**src/rtl/lock_controller_fsm_if.sv**
```systemverilog
// rtl/lock_controller_fsm_if.sv - keypad/status bundle for the lock controller
interface lock_controller_fsm_if;
  logic       digit_valid_i;
  logic [3:0] digit_i;
  logic       lock_i;
  logic       set_code_i;
  logic       new_o;
  logic       open_o;
  logic       alarm_o;
  logic [2:0] tries_left_o;

  // Driver side: keypad source and status consumer
  modport master (
    output digit_valid_i, digit_i, lock_i, set_code_i,
    input  new_o, open_o, alarm_o, tries_left_o
  );

  // Controller side
  modport slave (
    input  digit_valid_i, digit_i, lock_i, set_code_i,
    output new_o, open_o, alarm_o, tries_left_o
  );
endinterface

```
**src/rtl/lock_controller_fsm.sv**
```systemverilog
// rtl/lock_controller_fsm.sv - combination lock sequencer: program, verify, count failures, alarm
module lock_controller_fsm #(
  parameter int CODE_LEN   = 4,
  parameter int MAX_TRIES  = 3,
  parameter int ALARM_HOLD = 1000
) (
  input  logic                  clk,
  input  logic                  reset,
  lock_controller_fsm_if.slave  bus
);

  localparam int EW = 4 * CODE_LEN;
  localparam int CW = $clog2(CODE_LEN + 1);
  localparam int TW = $clog2(ALARM_HOLD + 1);
  localparam logic [2:0]    MAX_T   = 3'(MAX_TRIES);
  localparam logic [CW-1:0] LAST    = CW'(CODE_LEN - 1);
  localparam logic [TW-1:0] HOLD_LD = TW'(ALARM_HOLD - 1);

  typedef enum logic [1:0] {S_NEW, S_LOCKED, S_OPEN, S_ALARM} state_t;

  state_t        state_q, state_d;
  logic [EW-1:0] entry_q, entry_d;
  logic [EW-1:0] code_q, code_d;
  logic [CW-1:0] cnt_q, cnt_d;
  logic [2:0]    tries_q, tries_d;
  logic [TW-1:0] timer_q, timer_d;

  logic          accept;
  logic          last_digit;
  logic [EW-1:0] entry_shift;

  // State register; reset abandons any entry or alarm in progress
  always_ff @(posedge clk) begin
    if (reset) begin
      state_q <= S_NEW;
      entry_q <= '0;
      code_q  <= '0;
      cnt_q   <= '0;
      tries_q <= MAX_T;
      timer_q <= '0;
    end else begin
      state_q <= state_d;
      entry_q <= entry_d;
      code_q  <= code_d;
      cnt_q   <= cnt_d;
      tries_q <= tries_d;
      timer_q <= timer_d;
    end
  end

  // Next-state logic: digit accumulation, code program/compare, alarm countdown
  always_comb begin
    state_d     = state_q;
    entry_d     = entry_q;
    code_d      = code_q;
    cnt_d       = cnt_q;
    tries_d     = tries_q;
    timer_d     = timer_q;
    accept      = bus.digit_valid_i && (bus.digit_i <= 4'd9);
    last_digit  = (cnt_q == LAST);
    entry_shift = {entry_q[EW-5:0], bus.digit_i};

    case (state_q)
      S_NEW: begin
        if (accept) begin
          entry_d = entry_shift;
          if (last_digit) begin
            code_d  = entry_shift;
            cnt_d   = '0;
            state_d = S_LOCKED;
          end else begin
            cnt_d = cnt_q + CW'(1);
          end
        end
      end
      S_LOCKED: begin
        if (accept) begin
          entry_d = entry_shift;
          if (last_digit) begin
            cnt_d = '0;
            if (entry_shift == code_q) begin
              state_d = S_OPEN;
              tries_d = MAX_T;
            end else if (tries_q <= 3'd1) begin
              state_d = S_ALARM;
              tries_d = 3'd0;
              timer_d = HOLD_LD;
            end else begin
              tries_d = tries_q - 3'd1;
            end
          end else begin
            cnt_d = cnt_q + CW'(1);
          end
        end
      end
      S_OPEN: begin
        // Reprogramming keeps the old code until the new one is complete
        cnt_d = '0;
        if (bus.lock_i) begin
          state_d = S_LOCKED;
        end else if (bus.set_code_i) begin
          state_d = S_NEW;
        end
      end
      S_ALARM: begin
        if (timer_q == '0) begin
          state_d = S_LOCKED;
          tries_d = MAX_T;
        end else begin
          timer_d = timer_q - TW'(1);
        end
      end
      default: state_d = S_NEW;
    endcase
  end

  assign bus.new_o        = (state_q == S_NEW);
  assign bus.open_o       = (state_q == S_OPEN);
  assign bus.alarm_o      = (state_q == S_ALARM);
  assign bus.tries_left_o = tries_q;

endmodule

```
**src/flat_wrapper.sv**
```systemverilog
// flat-port wrapper written by rule: the top's interface ports become plain ports
module lock_controller_fsm_flat 
#(
  parameter int CODE_LEN   = 4,
  parameter int MAX_TRIES  = 3,
  parameter int ALARM_HOLD = 1000
)
  (clk, reset, bus_digit_valid_i, bus_digit_i, bus_lock_i, bus_set_code_i, bus_new_o, bus_open_o, bus_alarm_o, bus_tries_left_o);
  lock_controller_fsm_if bus_i ();
  input  logic clk;
  input  logic reset;
  input wire logic [$bits(bus_i.digit_valid_i)-1:0] bus_digit_valid_i;
  input wire logic [$bits(bus_i.digit_i)-1:0] bus_digit_i;
  input wire logic [$bits(bus_i.lock_i)-1:0] bus_lock_i;
  input wire logic [$bits(bus_i.set_code_i)-1:0] bus_set_code_i;
  output wire logic [$bits(bus_i.new_o)-1:0] bus_new_o;
  output wire logic [$bits(bus_i.open_o)-1:0] bus_open_o;
  output wire logic [$bits(bus_i.alarm_o)-1:0] bus_alarm_o;
  output wire logic [$bits(bus_i.tries_left_o)-1:0] bus_tries_left_o;
  assign bus_i.digit_valid_i = bus_digit_valid_i;
  assign bus_i.digit_i = bus_digit_i;
  assign bus_i.lock_i = bus_lock_i;
  assign bus_i.set_code_i = bus_set_code_i;
  assign bus_new_o = bus_i.new_o;
  assign bus_open_o = bus_i.open_o;
  assign bus_alarm_o = bus_i.alarm_o;
  assign bus_tries_left_o = bus_i.tries_left_o;
  lock_controller_fsm #(.CODE_LEN(CODE_LEN), .MAX_TRIES(MAX_TRIES), .ALARM_HOLD(ALARM_HOLD)) u_core (.clk(clk), .reset(reset), .bus(bus_i));
endmodule
```
**config.mk**
```make
export PLATFORM = asap7
export DESIGN_NAME = lock_controller_fsm_flat
export DESIGN_NICKNAME = d
export VERILOG_FILES = /design/src/rtl/lock_controller_fsm_if.sv /design/src/rtl/lock_controller_fsm.sv /design/src/flat_wrapper.sv
export SDC_FILE = /design/constraint.sdc
export NUM_CORES = 1
export LEC_CHECK = 0
export ABC_AREA = 1
export BUFFER_PORTS_ARGS = -buffer_cell BUFx4_ASAP7_75t_R
export CORE_UTILIZATION = 30
export CORNER = BC
export DETAILED_ROUTE_END_ITERATION = 12
export HOLD_SLACK_MARGIN = 5.0
export PLACE_DENSITY = 0.5
export SLEW_MARGIN = 20
export SYNTH_ARGS = -nofsm -noshare
export SYNTH_HDL_FRONTEND = slang
export SYNTH_SLANG_ARGS = --single-unit
```
**constraint.sdc**
```tcl
# times in ps, capacitances in fF
create_clock -name clk -period 418 [get_ports clk]
set_input_delay 20.9 -clock clk [delete_from_list [all_inputs] [get_ports clk]]
set_output_delay 20.9 -clock clk [all_outputs]
set_load 2 [all_outputs]
```
After elaboration in Yosys (flattened, before gate mapping)
Index checks and enable logic that the tools add are counted.

Add/subtract/negate cells: 3. Multiply operators: 0. Divide/modulo/power cells: 0. Magnitude comparators: 2. Equality and inequality tests: 16. Shift-type cells: 0. Muxes and demuxes: 25. Bitwise logic cells: 0. Reduce and logical (&&, ||, !) cells: 12.

Operators with widths (count): $mux 10 (5); $mux 3 (7); $pmux 10 s2 (1); $mux 2 (9); $eq 16x16->1 (1); $ne 2x1->1 const B (7); $pmux 3 s2 (2); $logic_not 10->1 (1); $sub 10x1->10 const B (1); $pmux 2 s4 (1); $reduce_and 7->1 (1); $reduce_and 6->1 (1); $eq 2x2->1 const B (2); $le 4x4->1 const B (1); $ne 2x2->1 const B (2); $reduce_and 2->1 (2); $reduce_and 4->1 (1); $reduce_bool 2->1 (2); $add 3x1->3 const B (1); $eq 3x2->1 const B (1); $le 3x1->1 const B (1); $ne 3x1->1 const B (1); $ne 3x3->1 const B (1); $reduce_and 3->1 (1); 5 further kinds (5).

Bits in registers: 46. Bits in latches: 0. Memory bits (writable): 0. ROM bits: 0. Bits of input ports: 9. Output and inout port bits: 6. Memories kept: 0.

Longest topological paths before layout
Word-level depth: 6. Mapped depth: 10.

Least setup slack after synthesis
OpenSTA, ideal clock, no wires.

Kind: register to register. From: register u_core.timer_q[0]. To: register u_core.tries_q[1] (netlist: u_core.bus.tries_left_o[1]). Arrival time: 192.8 ps. Required time: 402.7 ps. Slack: 209.8 ps. Stages on the path, launching flop included: 10. Path buffers: 0. Cells stage by stage: DFFHQNx1 -> NAND2x2 -> NOR2x2 -> NAND3x2 -> NOR3x2 -> AOI21x1 -> NOR2x2 -> INVx3 -> NAND2x1 -> NAND2x2.

Cells in the longest elaborated chain, start to end: 3.

RTL lines: start, declared (RTL line lock_controller_fsm.sv:26) `logic [TW-1:0] timer_q, timer_d;`; start signal, assigned (RTL line lock_controller_fsm.sv:47) `timer_q <= timer_d;`; $logic_not 10->1 (RTL line lock_controller_fsm.sv:106) `if (timer_q == '0) begin`; $ne 2x1->1 (no line); $reduce_and 4->1 (no line); end signal, assigned (RTL line lock_controller_fsm.sv:46) `tries_q <= tries_d;`; end, declared (RTL line lock_controller_fsm.sv:25) `logic [2:0] tries_q, tries_d;`.

No other way between the ends. A chain may end at the register's enable or synchronous reset.

Worst setup path after layout
From: register u_core.state_q[1]. To: register u_core.cnt_q[1].

Cells in the longest elaborated chain, start to end: 4. Elaborated cells between the ends (all ways): 8. Those cells by class: eq/ne (3); mux (1); reduce/logical (4).

RTL lines: start, declared (RTL line lock_controller_fsm.sv:21) `state_t state_q, state_d;`; start signal, assigned (RTL line lock_controller_fsm.sv:42) `state_q <= state_d;`; $eq 2x1->1 or $logic_not 2->1 (tied branches) (RTL line lock_controller_fsm.sv:63) `case (state_q)`; $reduce_or 2->1 (no line); $ne 2x1->1 (no line) or $reduce_bool 2->1 (tied branches); $reduce_and 2->1 (no line); end signal, assigned (RTL line lock_controller_fsm.sv:45) `cnt_q <= cnt_d;`; end, declared (RTL line lock_controller_fsm.sv:24) `logic [CW-1:0] cnt_q, cnt_d;`.

Parallel ways exist; a longest one is shown, timed or not.

==> impl_metrics.json <==
{
  "cts_num_sinks": 46,
  "grt.total_usage_pct": 4.702,
  "powerDensity_nw_per_um2": 7870,
  "dp_slack_ps": 178.1,
  "cap_violations": 0,
  "slew_viol_final": 0,
  "end_kind": "flop",
  "drive_gt1_share_pct": 32.81,
  "syn_nets": 308,
  "worstPathRequired_ps": 450,
  "intPower_mw": 0.2625,
  "ir_drop_mv": 2.197,
  "path_clk_slew_ps": 20,
  "drt-total-wl_um": 619,
  "dp_hpwl_um": 447,
  "ys_ff_latch": 46,
  "crit_chain": "INVx1 > NOR2x1 > INVx1 > OA22x2 > AOI211x1",
  "grtUsagem4_pct": 1.325,
  "pwr-share-comb_pct": 14.8,
  "rows": 42,
  "drt_iter0_markers": 34,
  "die_h_um": 13.51,
  "hold_viol": 0,
  "synth_area_leaders": "DFFHQNx1 34%, AOI21x1 9.7%, NAND2x1 8.1%",
  "outcome": "finished, final reports clean",
  "grt_overflow": 0,
  "max_freq_mhz": 4250,
  "n_fill_cell": 627,
  "grt_busiest_layer": "M2",
  "netlist_area_um2": 39.75,
  "critPathArrivalTime_ps": 267,
  "worst_hold_slack_ps": 6.148,
  "crit_path_max_fanout": 15,
  "grt_pass1_wl_mm": 1.080,
  "crit_buf_inv": 2,
  "fin_nets": 325,
  "p_sw_share_pct": 24.93,
  "finalCritPeriodShare_pct": 56.29,
  "cts_tree": "built",
  "ant_nets": 0,
  "antenna_cells": 0,
  "p_sw_mw": 0.08717,
  "min_period_ps": 235.3,
  "yosysMostFrequentCell": "DFFHQNx1",
  "wl_per_cell_um": 1.544,
  "synth_cell_types": 26,
  "slew_headroom_pct": 69.68,
  "netlist_instances": 299,
  "clock_latency_ps": 44,
  "syn-mean-instance-area_um2": 0.1329,
  "htree_levels": 2,
  "place.gp.congestion": 0.5008,
  "cts_root_buf": "BUFx4",
  "synth_area_leader_cell": "DFFHQNx1",
  "rsz0062_at_grt": "false",
  "seqPwrFrac_pct": 50.3,
  "finalSetupTns_ps": 0,
  "start_util_pct": 30.62,
  "setup_violations": 0,
  "hold_path_class": "primary input to flop",
  "clockPowerShare_pct": 34.9,
  "grt.m2_usage_pct": 10.98,
  "crit_slowest_cell": "INVx1",
  "route.vias.total": 2310,
  "synth-seq-area-share_pct": 33.75,
  "clk_path_buf_depth": 2,
  "fin_worst_skew_ps": 2.751,
  "cpLargestDelayFamily": "buffers and inverters",
  "timing.critical_path.slowest_cell_delay_ps": 56,
  "drc": 0,
  "grt_pass1_vias": 2354,
  "start_kind": "flop",
  "ys_warn_count": 1,
  "core-area_um2": 129.8,
  "die-area_um2": 182.5,
  "die_w_um": 13.51,
  "crit_path_frequent_cell": "INVx1",
  "numCtsBuffers": 5,
  "path_class": "flop to flop",
  "grt_max_degree": 33,
  "first_pass_iters": 2,
  "num_io_pins": 15,
  "cts_setup_buffers": 0,
  "portBuffers": 14,
  "async_reset_ff_share_pct": 0,
  "use_m3_pct": 9.130,
  "worst_pin_slew_ps": 97.03,
  "worst_slack_ps": 182.7,
  "viasPerCell": 5.761,
  "leakage_nw": 27.96,
  "ys.flop_type": "DFFHQNx1",
  "syn_to_final_growth_pct": 11.81,
  "synth_commonest_cells": "46 x DFFHQNx1, 37 x NAND2x1, 33 x AOI21x1",
  "yosysTopAreaCellShare_pct": 33.75
}
flip-flops by register name, indices dropped and copies added, names as in the netlist:
register	cells
u_core.entry_q	12
u_core.bus.tries_left_o	3
u_core.cnt_q	3
u_core.state_q	2
u_core.code_q	16
u_core.timer_q	10
final timing paths:
kind / startpoint / end / slack (ps) / cells after the start
setup reg to reg: u_core.state_q[1] / u_core.cnt_q[1] / 183 / 5
setup / recovery: u_core.state_q[1] / u_core.cnt_q[1] / 183 / 5
hold reg to reg: u_core.timer_q[7] / u_core.timer_q[7] / 37 / 1
hold / removal: reset / u_core.timer_q[4] / 6 / 2
cell families after synthesis:
group,Yosys count,synth area share [%]
compound gates,97,26.23
xor+xnor,37,14.93
buf+inv,40,5.209
flops,46,33.75
simple gates,79,19.88
power groups by stage:
| stage | logic (mW) | clock network [mW] | registers, mW |
|---|---|---|---|
| after global routing | 0.0548 | 0.129 | 0.176 |
| final | 0.0516 | 0.122 | 0.176 |
| after CTS | 0.0525 | 0.125 | 0.176 |
| after detailed placement | 0.0515 | 0 | 0.183 |
| after floorplan | 0.0448 | 0 | 0.182 |
| after global placement | 0.0514 | 0 | 0.183 |
worst register-to-register path, stage delays in order, from the launching register on:
cell and delay, ps:
DFFHQNx1 54, INVx1 28, NOR2x1 42, INVx1 59, OA22x2 30, AOI211x1 10
metrics by stage:
stage / area, um2 / utilization [%] / cells / power [mW]
2_1_floorplan: 39.75 / - / 299 / 0.2266
5_1_grt: 44.44 / 34.23 / 401 / 0.3602
6_report: 44.44 / 34.23 / 401 / 0.3497
3_5_place_dp: 43.05 / 33.16 / 389 / 0.2341
4_1_cts: 44.44 / 34.23 / 401 / 0.3539
3_3_place_gp: 43.05 / 33.16 / 389 / 0.2340
cells in the final DEF (no fill, tap or decap), drive strengths merged, types with 13 or more instances in the layout:
cell type  instances
XOR2              20
BUF               26
NAND2             41
OAI21             13
AO21              24
OA21              19
DFFHQN            46
NOR2              26
AOI21             33
INV               32
XNOR2             17
metal layers:
metal,up-vias,wire length (um)
M1,1003,-
M4,10,24
M2,1241,285
M3,56,295
M7,-,0
M5,0,15
M6,0,0
final cells by class:
cell class                      count  area, um2  share of cell area, %
Multi-Input combinational cell    213      24.26                  54.59
Inverter                           31      1.414                  3.182
Clock buffer                        7      1.021                  2.297
Sequential cell                    46      13.41                  30.18
Tap cell                           84      2.449                  5.512
Timing Repair Buffer               19      1.808                  4.068
Clock inverter                      1    0.07290                 0.1640
repair_timing:
item	in CTS	in global routing
endpoints found under the hold margin	8	0
hold buffers	4	0
gates resized for setup	0	0
Note: power is estimated with default switching activity, not from simulation.
